--- config.mk ---
export PLATFORM = ihp-sg13g2
export DESIGN_NAME = ps2_host_tx
export DESIGN_NICKNAME = d
export VERILOG_FILES = /design/src/rtl/ps2_host_tx.sv
export SDC_FILE = /design/constraint.sdc
export NUM_CORES = 1
export LEC_CHECK = 0
export ABC_CLOCK_PERIOD_IN_PS = 1500
export CAP_MARGIN = 5
export CORE_MARGIN = 20
export CORE_UTILIZATION = 46
export CTS_CLUSTER_SIZE = 4
export DETAILED_ROUTE_END_ITERATION = 8
export DONT_BUFFER_PORTS = 1
export PLACE_DENSITY = 0.66
export SKIP_CTS_REPAIR_TIMING = 1
export SLEW_MARGIN = 0
export SYNTH_ARGS = -nofsm -noshare
export SYNTH_HDL_FRONTEND = slang
export SYNTH_SLANG_ARGS = --single-unit
--- constraint.sdc ---
create_clock -name clk -period 1.5 [get_ports clk]
set_input_delay 0.075 -clock clk [delete_from_list [all_inputs] [get_ports clk]]
set_output_delay 0.075 -clock clk [all_outputs]
set_load 0.01 [all_outputs]
--- src/rtl/ps2_host_tx.sv ---
// PS/2 host-to-device transmitter: inhibits the bus, issues request-to-send, then clocks out a
// byte on device-generated clocks. Optional transaction watchdog under `PS2_TX_TIMEOUT_EN.
module ps2_host_tx #(
  parameter int unsigned CLK_FREQ_HZ = 50000000,
  parameter int unsigned INHIBIT_US  = 100,
  parameter int unsigned TIMEOUT_MS  = 15
) (
  input  logic       clk,
  input  logic       rst_n,
  input  logic [7:0] tx_data,
  input  logic       tx_valid,
  output logic       tx_ready,
  input  logic       ps2_clk_in,
  input  logic       ps2_data_in,
  output logic       ps2_clk_oe,
  output logic       ps2_data_oe,
  output logic       tx_done,
  output logic       tx_ack_err,
  output logic       tx_timeout
);

  localparam int unsigned InhibitCyc = (CLK_FREQ_HZ / 1000000) * INHIBIT_US;
  localparam int unsigned InhW       = (InhibitCyc > 1) ? $clog2(InhibitCyc) : 1;

  if (InhibitCyc == 0 || TIMEOUT_MS == 0) begin : gen_bad_params
    $error("ps2_host_tx: inhibit and timeout intervals must be non-zero");
  end

  typedef enum logic [2:0] {
    StIdle,
    StInhibit,
    StReq,
    StData,
    StAck,
    StWaitIdle,
    StFinish
  } state_e;

  state_e          state_q;
  logic [1:0]      clk_sync_q;
  logic [1:0]      data_sync_q;
  logic            clk_prev_q;
  logic [7:0]      shift_q;
  logic            parity_q;
  logic [3:0]      bit_cnt_q;
  logic [InhW-1:0] inh_cnt_q;
  logic            ack_err_q;
  logic            fe;

`ifdef PS2_TX_TIMEOUT_EN
  localparam int unsigned TimeoutCyc = TIMEOUT_MS * (CLK_FREQ_HZ / 1000);
  localparam int unsigned TimeoutW   = $clog2(TimeoutCyc + 1);
  logic [TimeoutW-1:0] to_cnt_q;
`endif

  assign fe       = clk_prev_q & ~clk_sync_q[1];
  assign tx_ready = (state_q == StIdle);

  always_ff @(posedge clk) begin
    if (!rst_n) begin
      state_q     <= StIdle;
      clk_sync_q  <= 2'b11;
      data_sync_q <= 2'b11;
      clk_prev_q  <= 1'b1;
      shift_q     <= '0;
      parity_q    <= 1'b0;
      bit_cnt_q   <= '0;
      inh_cnt_q   <= '0;
      ack_err_q   <= 1'b0;
      ps2_clk_oe  <= 1'b0;
      ps2_data_oe <= 1'b0;
      tx_done     <= 1'b0;
      tx_ack_err  <= 1'b0;
      tx_timeout  <= 1'b0;
`ifdef PS2_TX_TIMEOUT_EN
      to_cnt_q    <= '0;
`endif
    end else begin
      clk_sync_q  <= {clk_sync_q[0], ps2_clk_in};
      data_sync_q <= {data_sync_q[0], ps2_data_in};
      clk_prev_q  <= clk_sync_q[1];
      tx_done     <= 1'b0;
      tx_ack_err  <= 1'b0;
      tx_timeout  <= 1'b0;

      case (state_q)
        StIdle: begin
          ps2_clk_oe  <= 1'b0;
          ps2_data_oe <= 1'b0;
          if (tx_valid) begin
            shift_q    <= tx_data;
            parity_q   <= ~^tx_data;
            bit_cnt_q  <= '0;
            inh_cnt_q  <= '0;
            ps2_clk_oe <= 1'b1;
            state_q    <= StInhibit;
          end
        end
        StInhibit: begin
          // Start bit goes low in the same cycle the clock is released.
          if (inh_cnt_q == InhW'(InhibitCyc - 1)) begin
            ps2_clk_oe  <= 1'b0;
            ps2_data_oe <= 1'b1;
            state_q     <= StReq;
          end else begin
            inh_cnt_q <= inh_cnt_q + 1'b1;
          end
        end
        StReq: state_q <= StData;
        StData: begin
          if (fe) begin
            bit_cnt_q <= bit_cnt_q + 1'b1;
            if (bit_cnt_q < 4'd8) begin
              ps2_data_oe <= ~shift_q[0];
              shift_q     <= {1'b0, shift_q[7:1]};
            end else if (bit_cnt_q == 4'd8) begin
              ps2_data_oe <= ~parity_q;
            end else begin
              ps2_data_oe <= 1'b0;
              state_q     <= StAck;
            end
          end
        end
        StAck: begin
          if (fe) begin
            ack_err_q <= data_sync_q[1];
            state_q   <= StWaitIdle;
          end
        end
        StWaitIdle: begin
          if (clk_sync_q[1] && data_sync_q[1]) begin
            tx_done    <= ~ack_err_q;
            tx_ack_err <= ack_err_q;
            state_q    <= StFinish;
          end
        end
        // Pulse cycle; ready is only raised once the pulse has been seen.
        StFinish: begin
          ps2_clk_oe  <= 1'b0;
          ps2_data_oe <= 1'b0;
          state_q     <= StIdle;
        end
        default: state_q <= StIdle;
      endcase

`ifdef PS2_TX_TIMEOUT_EN
      if (state_q == StIdle) begin
        to_cnt_q <= '0;
      end else begin
        to_cnt_q <= to_cnt_q + 1'b1;
        if (state_q != StFinish && to_cnt_q == TimeoutW'(TimeoutCyc)) begin
          ps2_clk_oe  <= 1'b0;
          ps2_data_oe <= 1'b0;
          tx_timeout  <= 1'b1;
          state_q     <= StFinish;
        end
      end
`endif
    end
  end

endmodule
==> results.rst, run 1 <==
.. list-table::
   :header-rows: 1

   * - Metric
     - Value
   * - Slowest Stage Delay on Critical Path
     - around 0.24 ns
   * - First drt pass iteration count
     - 4
   * - Clock buffer count from CTS
     - 9
   * - # DRC
     - 0
   * - Boundary Pins
     - 19
   * - Crit path capture type
     - flop
   * - Detailed Route WL
     - 5760 um
   * - Cell taking the most area after synthesis
     - sg13g2_dfrbpq_1
   * - Number of maximum-capacitance violations
     - 0
   * - Failing checks
     - fanout limit
   * - Portion of synthesized cell area occupied by the leading cell type
     - 0.492
   * - Family with the most delay on the worst path
     - simple AND/OR/NAND/NOR gates
   * - IR Drop Worst-Case VDD
     - between 0.004 and 0.005 V
   * - Number of buffers on the longest clock path
     - 2
   * - Setup Viol. Count Final
     - 0
   * - TritonCTS clock tree
     - done
   * - Synthesized area per cell
     - 17.4 sq um
   * - Skew-Pair Late Insertion Delay
     - 0.22 ns
   * - Leakage dissipation
     - between 200 and 250 nW
   * - Fraction of Metal3 tracks used by global routing
     - 0.0727
   * - Area occupied by multi-input gates
     - 0.00174 sq mm
   * - Max Clock Freq
     - 788 MHz
   * - Post-route ant nets
     - 0
   * - Number of levels the H-tree was split into
     - 3
   * - Result of the run
     - finished, violations left
   * - Sequential fraction of the synthesis area
     - 0.492
   * - Cell with the most instances after synthesis
     - sg13g2_dfrbpq_1
   * - Metal4 Usage GRT
     - 0
   * - Fraction of layout cells with a size suffix above 1
     - 0.0764
   * - Clock slew seen by the registers of the worst setup and hold paths
     - roughly 0.040 ns
   * - Worst hold-check path type
     - in -> reg
   * - Count of mapped cells out of synthesis
     - about 220
   * - Final setup TNS
     - 0 ns
   * - Final layout net count
     - 289
   * - Worst slew margin
     - 0.851
   * - Drt via density
     - between 5 and 6
   * - Critical path startpoint category
     - flop
   * - Count of pins over their slew limit
     - 0
   * - Pins over their fanout limit
     - 2
   * - Area overhead of the layout relative to synthesis
     - 10.8%
   * - Data arrival time at the worst-slack endpoint
     - 1.38 ns
   * - Pin count of the biggest net entering global routing
     - 36
   * - Layer with the highest usage after global routing
     - Metal2
   * - Internal Dissipation
     - around 2.0 mW
   * - Leading cell types by total area after synthesis
     - sg13g2_dfrbpq_1 49%, sg13g2_mux2_1 5.6%, sg13g2_xor2_1 4.1%
   * - Starting density of the core
     - 0.487
   * - Final Hold Vio Count
     - 0
   * - Total via count after detailed routing
     - between 1500 and 2000
   * - Antenna cells
     - 0
   * - Switching power of the nets
     - between 0.5 and 0.6 mW
   * - Most used flip-flop cell after synthesis
     - sg13g2_dfrbpq_1
   * - Highest fanout seen on the critical path
     - 8
   * - Tap cells
     - 0
   * - Hpwl dp
     - between 4000 and 5000 um
   * - Number of buffer and inverter stages on the critical path
     - 2
   * - Final RePlAce weighted congestion
     - ~0.46
   * - Post-synthesis register bit count
     - 39
   * - Netlist cell types
     - 35
   * - Area of the mapped netlist
     - just under 0.004 sq mm
   * - Overall routing resource usage
     - 0.0474
   * - Post-route clock period utilization
     - 0.846
   * - Synth cell count leaders
     - 39 x sg13g2_dfrbpq_1, 21 x sg13g2_nor2_1, 17 x sg13g2_nand3_1
   * - Cell type of the slowest stage on the worst timing path
     - sg13g2_dfrbpq_1
   * - Kind of critical path
     - reg -> reg
   * - Overall die area
     - 0.0174 sq mm
   * - Number of warnings printed during yosys synthesis
     - 1
   * - First-pass GRT wire length
     - around 9200 um
   * - Total overflow reported by the global router
     - 0
   * - Share of power burned in combinational logic
     - 0.211
   * - PortBufs
     - 0
   * - Core Util, Final
     - 0.539
   * - CP cell instances
     - buf_1 -> nand2_1 -> a21oi_2 -> buf_1 -> nand3_1 -> nor3_1 -> a21o_1
   * - Die width
     - ~130 um
   * - Core ar.
     - 0.00797 sq mm
   * - Count of clock tree sinks
     - 39
   * - Metal2 track demand over resource in global routing
     - 0.123
   * - Fill cells
     - roughly 460
   * - Slew of the pin with the lowest slew margin
     - approximately 0.37 ns
   * - Minimum clock period
     - approximately 1.3 ns
   * - Setup repair after global routing missed its margin
     - false
   * - Vias in the first global route
     - 1582
   * - Reg power frac
     - 0.618
   * - CP dominant cell by count
     - sg13g2_buf_1
   * - Setup Skew
     - 0.00453 ns
   * - Number of antenna violations at the first check in global routing
     - 0
   * - Switching share of total power
     - 0.223
   * - Power consumption
     - 2.61 mW
   * - Routed length per placed instance
     - about 21 um
   * - Data required, critical path
     - around 1.6 ns
   * - # rows
     - 23
   * - Chip Height
     - about 130 um
   * - Pwr dens
     - 607 mW/mm^2
   * - Root Buffer
     - sg13g2_buf_4
   * - Area occupied by registers
     - approximately 0.0019 sq mm
   * - Clk network pwr share
     - 0.171
   * - Iter 0 DRT Violations
     - 46
==> power by group through the flow <==
stage / Combinational, mW / Clock (mW) / Sequential, mW
after floorplan: 0.497 / 0 / 1.61
after global routing: 0.611 / 0.502 / 1.62
after global placement: 0.527 / 0 / 1.63
final: 0.552 / 0.446 / 1.61
after CTS: 0.531 / 0.466 / 1.62
after detailed placement: 0.530 / 0 / 1.63
==> logic make-up after synthesis <==
family / after synthesis / synth area share
AOI/OAI and AO/OA: 28 / 0.0720
xor gates and xnor gates: 19 / 0.0711
other: 2 / 0.00374
muxes: 13 / 0.0612
buffers and inverters: 19 / 0.0556
and+or+nand+nor: 103 / 0.244
DFF: 39 / 0.492
==> sequential cells by signal, summed over array words and instances, names as in the netlist, 2 cells and up <==
register,cells
clk_sync_q,2
bit_cnt_q,4
inh_cnt_q,13
state_q,3
shift_q,8
data_sync_q,2
==> tightest hold or removal path: cells and delay by family <==
kind	cells	cell delay, ns
AO/OA/AOI/OAI	1	0.07
buffers and inverters	1	0.03
AND/OR/NAND/NOR	1	0.04
==> routing by layer <==
metal | wire length, um | up-vias
Metal1 | - | 847
Metal2 | 3160 | 691
Metal3 | 2480 | 19
Metal4 | 107 | 0
Metal5 | 0 | -
==> stage by stage <==
step	instances	hold WS, ns	cell area (sq um)	setup slack, ns
after floorplan	261	0.172	4160	0.382
after global placement	259	0.166	4060	0.249
after detailed placement	259	0.167	4060	0.218
after CTS	269	-0.0761	4200	0.202
after global routing	275	0.0114	4300	0.0945
final	275	0.0263	4300	0.231
==> cells in the final DEF, fill, tap and decap left out, types with 10 or more instances in the layout <==
master	Yosys	routed
sg13g2_nand3_1	17	17
sg13g2_nand2b_1	11	11
sg13g2_nand2_1	14	14
sg13g2_o21ai_1	14	14
sg13g2_nor2_1	21	21
sg13g2_mux2_1	12	12
sg13g2_xor2_1	11	11
sg13g2_tiehi	1	39
sg13g2_dfrbpq_1	39	39
sg13g2_buf_4	3	10
==> path summary, 6_finish.rpt <==
path	slack (ns)	from	endpoint	depth (start not counted)
hold reg to reg	0.27	ack_err_q	tx_done	1
hold / removal	0.03	rst_n	inh_cnt_q[10]	3
setup / recovery	0.23	state_q[0]	inh_cnt_q[10]	7
setup reg to reg	0.23	state_q[0]	inh_cnt_q[10]	7
==> area by class of cell <==
type | count | share of cell area
tie | 40 | 0.0675
clock inverter | 1 | 0.00127
sequential | 39 | 0.444
timing repair buffer | 17 | 0.0439
inverter | 6 | 0.00760
multi-input combinational | 163 | 0.405
clock buffer | 9 | 0.0304
(Power assumes the default switching activity.)
==> run 2, diff against run 1 <==
--- a/config.mk
+++ b/config.mk
@@ -5,7 +5,8 @@
 export SDC_FILE = /design/constraint.sdc
 export NUM_CORES = 1
 export LEC_CHECK = 0
-export ABC_CLOCK_PERIOD_IN_PS = 1500
+export ABC_AREA = 1
+export ABC_CLOCK_PERIOD_IN_PS = 1300
 export CAP_MARGIN = 5
 export CORE_MARGIN = 20
 export CORE_UTILIZATION = 46
==> constraint.sdc (replaced) <==
create_clock -name clk -period 1.3 [get_ports clk]
set_input_delay 0.065 -clock clk [delete_from_list [all_inputs] [get_ports clk]]
set_output_delay 0.065 -clock clk [all_outputs]
set_load 0.01 [all_outputs]
==> run 2 against run 1 <==
The flow still finishes with violations (fanout limit). Register-to-register slack lost 0.14 ns. Via count is 9.9% higher. Global-route usage is 0.43 points higher. Hold slack lost 0.0032 ns. Combinational power increased by 60%. Setup slack worse by 0.14 ns. Sequential power rose by 22%. Clock skew is 0.0020 ns lower. Total power rose by 29%. Critical path type unchanged. Largest cell class unchanged. Largest power group unchanged.
==> results.rst, run 2 <==
.. list-table::
   :header-rows: 1

   * - Metric
     - Value
   * - Result of the run
     - finished, violations left
   * - Failing checks
     - fanout limit
   * - PnR worst setup slack
     - 0.0896 ns
   * - Area of the mapped netlist
     - slightly below 0.004 sq mm
   * - Clock slew seen by the registers of the worst setup and hold paths
     - roughly 0.04 ns
   * - Portion of synthesized cell area occupied by the leading cell type
     - 0.495
   * - Flip-flop count of the largest register, all copies and words added
     - 13
   * - First-pass GRT wire length
     - around 10000 um
   * - Highest fanout seen on the critical path
     - 6
   * - Number of buffer and inverter stages on the critical path
     - 1
   * - Antenna cells
     - 0
   * - Hpwl dp
     - between 4000 and 5000 um
   * - Beginning of the critical path
     - state_q[1]
   * - Number of warnings printed during yosys synthesis
     - 1
   * - Slew of the pin with the lowest slew margin
     - 0.358 ns
   * - Slowest Stage Delay on Critical Path
     - approximately 0.24 ns
   * - Core ar.
     - around 0.0079 sq mm
   * - Sequential fraction of the synthesis area
     - 0.495
   * - Drt via density
     - approximately 5.2
   * - TritonCTS clock tree
     - done
   * - DP Worst Slack
     - approximately 0.050 ns
   * - Most used flip-flop cell after synthesis
     - sg13g2_dfrbpq_1
   * - Setup Skew
     - 0.00255 ns
   * - Synth cell count leaders
     - 42 x sg13g2_nand2_1, 39 x sg13g2_a21oi_1, 39 x sg13g2_dfrbpq_1
   * - Worst slew margin
     - 0.857
   * - Cell type of the slowest stage on the worst timing path
     - sg13g2_dfrbpq_1
   * - Count of clock tree sinks
     - 39
   * - Clock buffer count from CTS
     - 9
   * - IR Drop Worst-Case VDD
     - roughly 0.0075 V
   * - Length of routed Metal3 wiring
     - roughly 2700 um
   * - Final Hold Vio Count
     - 0
   * - First drt pass iteration count
     - 4
   * - Top flop regs
     - inh_cnt_q x13, shift_q x8, bit_cnt_q x4
   * - Crit path capture type
     - flop
   * - # DRC
     - 0
   * - Post-route ant nets
     - 0
   * - Netlist cell types
     - 27
   * - Boundary Pins
     - 19
   * - Pins over their fanout limit
     - 1
   * - Data arrival time at the worst-slack endpoint
     - about 1.3 ns
   * - Leakage dissipation
     - 235 nW
   * - Count of pins over their slew limit
     - 0
   * - Post-synthesis register bit count
     - 39
   * - Total via count after detailed routing
     - 1711
   * - Fraction of the mapped netlist area in compound gates
     - 0.128
   * - Post-route Metal2 wirelength
     - 3030 um
   * - PortBufs
     - 0
   * - Final layout net count
     - around 340
   * - Chip Height
     - approximately 130 um
   * - Number of antenna violations at the first check in global routing
     - 0
   * - CP Capture Point
     - bit_cnt_q[3]
   * - Iter 0 DRT Violations
     - roughly 110
   * - Area occupied by registers
     - 0.00191 sq mm
   * - Tap cells
     - 0
   * - Minimum clock period
     - 1.21 ns
   * - Register containing the most flip-flops in the final layout
     - inh_cnt_q
   * - Area occupied by multi-input gates
     - about 0.0017 sq mm
   * - Pin count of the biggest net entering global routing
     - 20
   * - Cell taking the most area after synthesis
     - sg13g2_dfrbpq_1
   * - # rows
     - 23
   * - Metal4 routed WL
     - ~73 um
   * - Final non-filler cell total
     - roughly 330
   * - Kind of critical path
     - reg -> reg
   * - Root Buffer
     - sg13g2_buf_4
   * - Dominant combinational cell family by area after synthesis
     - simple AND/OR/NAND/NOR gates
   * - Data required, critical path
     - 1.42 ns
   * - CP cell instances
     - nor2_2 -> nand2_2 -> nand2_1 -> nand3_1 -> buf_1 -> nor3_1 -> xnor2_1 -> nor2_1
   * - Most frequent cells in the layout
     - 42 x sg13g2_nand2_1, 39 x sg13g2_a21oi_1, 39 x sg13g2_tiehi
   * - Number of maximum-capacitance violations
     - 0
   * - Xor-xnor portion of the synthesized cell area
     - 0.0301
   * - Worst-case reg-to-reg path depth
     - 8
   * - Skew-Pair Late Insertion Delay
     - roughly 0.23 ns
   * - Number of buffers on the longest clock path
     - 2
   * - Simple-gate portion of the synthesized area
     - 0.271
   * - Final RePlAce weighted congestion
     - between 0.4 and 0.5
   * - Family with the most delay on the worst path
     - simple AND/OR/NAND/NOR gates
   * - Fraction of layout cells with a size suffix above 1
     - 0.0942
   * - Proportion of synthesized area in mux cells
     - 0
   * - Worst hold-check path type
     - in -> reg
   * - Routed length per placed instance
     - 17.8 um
   * - Setup Viol. Count Final
     - 0
   * - Vias in the first global route
     - 1775
   * - Total overflow reported by the global router
     - 0
   * - Critical path startpoint category
     - flop
   * - Placed insts
     - between 300 and 400
   * - Synthesized area per cell
     - 14.6 sq um
   * - Die width
     - ~130 um
   * - Max Clock Freq
     - around 830 MHz
   * - Overall die area
     - between 0.015 and 0.02 sq mm
   * - Detailed Route WL
     - roughly 5800 um
   * - Number of levels the H-tree was split into
     - 3
   * - Number of gates on the worst path with buffers counted
     - 8
   * - Area overhead of the layout relative to synthesis
     - 14.3%
   * - Cell with the most instances after synthesis
     - sg13g2_nand2_1
   * - Commonest non-fill, non-tap cell in the layout
     - sg13g2_nand2_1
   * - Starting density of the core
     - 0.486
   * - Overall routing resource usage
     - 0.0517
   * - Pwr dens
     - 762 mW/mm^2
   * - Leading cell types by total area after synthesis
     - sg13g2_dfrbpq_1 50%, sg13g2_a21oi_1 9.2%, sg13g2_nand2_1 7.9%
   * - Reg2Reg Setup Slack
     - 0.09 ns
   * - Count of mapped cells out of synthesis
     - approximately 270
   * - Post-route clock period utilization
     - 0.931
   * - Fill cells
     - about 450
   * - Reg-to-reg endpoint
     - bit_cnt_q[3]
   * - Startpoint of the most critical register-to-register path
     - state_q[1]
-- run 2: stage by stage --
| step | power, mW | utilization | hold WS (ns) | TNS [ns] | cell area (sq um) |
|---|---|---|---|---|---|
| 2_1_floorplan | 2.62 | - | 0.162 | 0 | 4130 |
| 3_3_place_gp | 2.80 | 0.525 | 0.143 | 0 | 4160 |
| 3_5_place_dp | 2.81 | 0.525 | 0.147 | 0 | 4160 |
| 4_1_cts | 3.34 | 0.542 | -0.102 | 0 | 4300 |
| 5_1_grt | 3.58 | 0.556 | 0.0111 | -0.0198 | 4410 |
| 6_report | 3.36 | 0.556 | 0.0230 | 0 | 4410 |
-- run 2: worst register-to-register path: stages, from the launching register on --
cell	delay (ns)
sg13g2_dfrbpq_1	0.24
sg13g2_nor2_2	0.12
sg13g2_nand2_2	0.07
sg13g2_nand2_1	0.06
sg13g2_nand3_1	0.14
sg13g2_buf_1	0.11
sg13g2_nor3_1	0.17
sg13g2_xnor2_1	0.13
sg13g2_nor2_1	0.05
-- run 2: layer usage --
metal,track usage,up-vias,share of wire
Metal1,-,973,-
Metal2,0.126,717,0.52
Metal3,0.0859,21,0.47
Metal4,0,0,0.012
Metal5,0,-,0
-- run 2: logic make-up (layout without fill, tap and decap cells) --
family                    Yosys count  count (layout)
other                               2              40
DFF                                39              39
buffers and inverters              37              63
AOI/OAI and AO/OA                  54              54
xor gates and xnor gates            8               8
and+or+nand+nor                   125             125
-- run 2: how the worst min path moves through the flow --
stage | cells past startpoint | start | endpoint | slack [ns]
2_1_floorplan | 1 | ps2_clk_in | clk_sync_q[0] | 0.16
3_3_place_gp | 1 | rst_n | clk_prev_q | 0.14
3_5_place_dp | 1 | rst_n | data_sync_q[0] | 0.15
4_1_cts | 1 | rst_n | data_sync_q[0] | -0.10
5_1_grt | 3 | tx_data[5] | shift_q[5] | 0.01
6_report | 3 | tx_data[1] | shift_q[1] | 0.02
-- run 2: power by group --
part           switching, mW  total (mW)  internal, mW
sequential             0.101        1.96          1.86
clock                  0.262       0.517         0.255
combinational          0.544       0.882         0.338
total                  0.907        3.36          2.45
-- run 2: final cells by class --
cell class                      count  share of cell area
Sequential cell                    39               0.434
Clock buffer                        9              0.0296
Tie cell                           40              0.0658
Timing Repair Buffer               22              0.0514
Multi-Input combinational cell    187               0.376
Inverter                           31              0.0420
Clock inverter                      1             0.00123
==> run 3, diff against run 2 <==
--- a/config.mk
+++ b/config.mk
@@ -5,7 +5,6 @@
 export SDC_FILE = /design/constraint.sdc
 export NUM_CORES = 1
 export LEC_CHECK = 0
-export ABC_AREA = 1
 export ABC_CLOCK_PERIOD_IN_PS = 1300
 export CAP_MARGIN = 5
 export CORE_MARGIN = 20
@@ -14,6 +13,7 @@
 export DETAILED_ROUTE_END_ITERATION = 8
 export DONT_BUFFER_PORTS = 1
 export PLACE_DENSITY = 0.66
+export RECOVER_POWER = 50
 export SKIP_CTS_REPAIR_TIMING = 1
 export SLEW_MARGIN = 0
 export SYNTH_ARGS = -nofsm -noshare
==> run 3 against run 2 <==
The run ends with hold timing unresolved. Cell count is 16% lower. Setup slack got worse by 0.016 ns. Register-to-register slack got worse by 0.02 ns. Critical endpoint is now inh_cnt_q[11]. Critical path depth fell by 1. Fmax is 1.3% lower. Total power fell by 10%. Sequential share of layout area rose by 0.62 points. Wire length shrank 5.9%. Largest power group unchanged. Core utilization shrank 1.2 points. Via count is 10% lower. Sequential power decreased by 5%. Clock skew grew 0.0017 ns.
==> results.rst, run 3 (synthesis gave the netlist of run 1 again) <==
.. list-table::
   :header-rows: 1

   * - Metric
     - Value
   * - Clock buffer count from CTS
     - 9
   * - Vias in the first global route
     - 1550
   * - Most frequent cells in the layout
     - 39 x sg13g2_dfrbpq_1, 39 x sg13g2_tiehi, 21 x sg13g2_nor2_1
   * - Post-route clock period utilization
     - 0.943
   * - Worst hold-check path type
     - in -> reg
   * - Die width
     - roughly 130 um
   * - Pwr dens
     - ~700 mW/mm^2
   * - Minimum clock period
     - around 1.2 ns
   * - Iter 0 DRT Violations
     - 43
   * - Area overhead of the layout relative to synthesis
     - 11.8%
   * - Data required, critical path
     - 1.41 ns
   * - IR Drop Worst-Case VDD
     - ~0.0059 V
   * - Total via count after detailed routing
     - ~1500
   * - Tap cells
     - 0
   * - Crit path capture type
     - flop
   * - Total overflow reported by the global router
     - 0
   * - Leakage dissipation
     - approximately 250 nW
   * - Core ar.
     - 0.00797 sq mm
   * - Number of buffers on the longest clock path
     - 2
   * - Antenna cells
     - 0
   * - Overall die area
     - roughly 0.017 sq mm
   * - First drt pass iteration count
     - 4
   * - Startpoint of the most critical register-to-register path
     - inh_cnt_q[7]
   * - Drt via density
     - 5.53
   * - Detailed Route WL
     - 5500 um
   * - Flip-flop count of the largest register, all copies and words added
     - 13
   * - Data arrival time at the worst-slack endpoint
     - around 1.3 ns
   * - Chip Height
     - 132 um
   * - Setup Skew
     - between 0.004 and 0.005 ns
   * - Clock slew seen by the registers of the worst setup and hold paths
     - approximately 0.040 ns
   * - Number of buffer and inverter stages on the critical path
     - 1
   * - Placement Cell Area
     - a little over 0.004 sq mm
   * - Hpwl dp
     - ~4100 um
   * - Pins over their fanout limit
     - 0
   * - Worst-case reg-to-reg path depth
     - 7
   * - Failing checks
     - hold timing
   * - Routed length per placed instance
     - slightly below 20 um
   * - Post-route ant nets
     - 0
   * - Final non-filler cell total
     - 278
   * - First-pass GRT wire length
     - between 8000 and 9000 um
   * - Slew of the pin with the lowest slew margin
     - approximately 0.29 ns
   * - Skew-Pair Late Insertion Delay
     - 0.22 ns
   * - Final RePlAce weighted congestion
     - around 0.46
   * - Boundary Pins
     - 19
   * - Kind of critical path
     - reg -> reg
   * - PortBufs
     - 0
   * - Worst slew margin
     - 0.884
   * - Placed insts
     - between 200 and 300
   * - Cell type of the slowest stage on the worst timing path
     - sg13g2_dfrbpq_1
   * - Reg2Reg Setup Slack
     - 0.07 ns
   * - TritonCTS clock tree
     - done
   * - Starting density of the core
     - 0.487
   * - Max Clock Freq
     - 816 MHz
   * - Number of gates on the worst path with buffers counted
     - 7
   * - Count of pins over their slew limit
     - 0
   * - Result of the run
     - finished, violations left
   * - Family with the most delay on the worst path
     - simple AND/OR/NAND/NOR gates
   * - Final layout net count
     - between 200 and 300
   * - Final Hold Vio Count
     - 20
   * - Reg-to-reg endpoint
     - inh_cnt_q[11]
   * - CP Capture Point
     - inh_cnt_q[11]
   * - Final setup TNS
     - 0 ns
   * - Top flop regs
     - inh_cnt_q x13, shift_q x8, bit_cnt_q x4
   * - Count of clock tree sinks
     - 39
   * - # rows
     - 23
   * - CP cell instances
     - and3_1 -> and4_1 -> a21oi_2 -> buf_2 -> mux2_2 -> a21oi_1 -> and2_1
   * - Fill cells
     - roughly 450
   * - Slowest Stage Delay on Critical Path
     - around 0.22 ns
   * - Beginning of the critical path
     - inh_cnt_q[7]
   * - Overall routing resource usage
     - 0.0464
   * - Pin count of the biggest net entering global routing
     - 36
   * - Number of antenna violations at the first check in global routing
     - 0
   * - Total non-filler cell area in the finished layout
     - ~0.0043 sq mm
   * - Highest fanout seen on the critical path
     - 8
   * - Power consumption
     - between 3 and 4 mW
   * - Critical path startpoint category
     - flop
   * - Setup Viol. Count Final
     - 0
   * - Register containing the most flip-flops in the final layout
     - inh_cnt_q
   * - Number of maximum-capacitance violations
     - 0
   * - Worst hold slack after final layout
     - -0.0725 ns
   * - # DRC
     - 0
   * - Number of levels the H-tree was split into
     - 3
   * - Root Buffer
     - sg13g2_buf_4
   * - Fraction of layout cells with a size suffix above 1
     - 0.0827
-- run 3: routing by layer --
| metal | up-vias | wire length, um | global-route usage |
|---|---|---|---|
| Metal3 | 16 | 2260 | 0.0686 |
| Metal4 | 0 | 107 | 0 |
| Metal1 | 859 | - | - |
| Metal5 | - | 0 | 0 |
| Metal2 | 662 | 3130 | 0.124 |
-- run 3: how the worst min path moves through the flow --
stage / from / to / slack (ns) / cells after the start
2_1_floorplan: ps2_clk_in / clk_sync_q[0] / 0.16 / 1
3_3_place_gp: rst_n / data_sync_q[1] / 0.16 / 1
3_5_place_dp: rst_n / data_sync_q[0] / 0.16 / 1
4_1_cts: rst_n / data_sync_q[0] / -0.09 / 1
5_1_grt: rst_n / ps2_data_oe / -0.08 / 1
6_report: rst_n / ack_err_q / -0.07 / 1
-- run 3: final cells by class --
cell class	instances	area, sq um	share of cell area
clock inverter	1	5.44	0.00125
multi-input combinational	163	1750	0.404
tie	40	290	0.0669
clock buffer	9	131	0.0301
sequential	39	1910	0.440
inverter	6	32.7	0.00753
timing repair buffer	20	218	0.0502
-- run 3: power by group --
| part | total [mW] | switching (mW) | internal, mW |
|---|---|---|---|
| logic | 0.642 | 0.333 | 0.309 |
| clock network | 0.516 | 0.260 | 0.256 |
| registers | 1.86 | 0.0673 | 1.79 |
| total | 3.02 | 0.660 | 2.36 |
-- run 3: metrics by stage --
stage                     setup slack (ns)   util  hold WS (ns)
after floorplan                      0.182      -         0.162
after global placement              0.0944  0.514         0.156
after detailed placement            0.0503  0.514         0.158
after CTS                           0.0338  0.531       -0.0875
after global routing              -0.00555  0.544       -0.0754
final                               0.0741  0.544       -0.0725
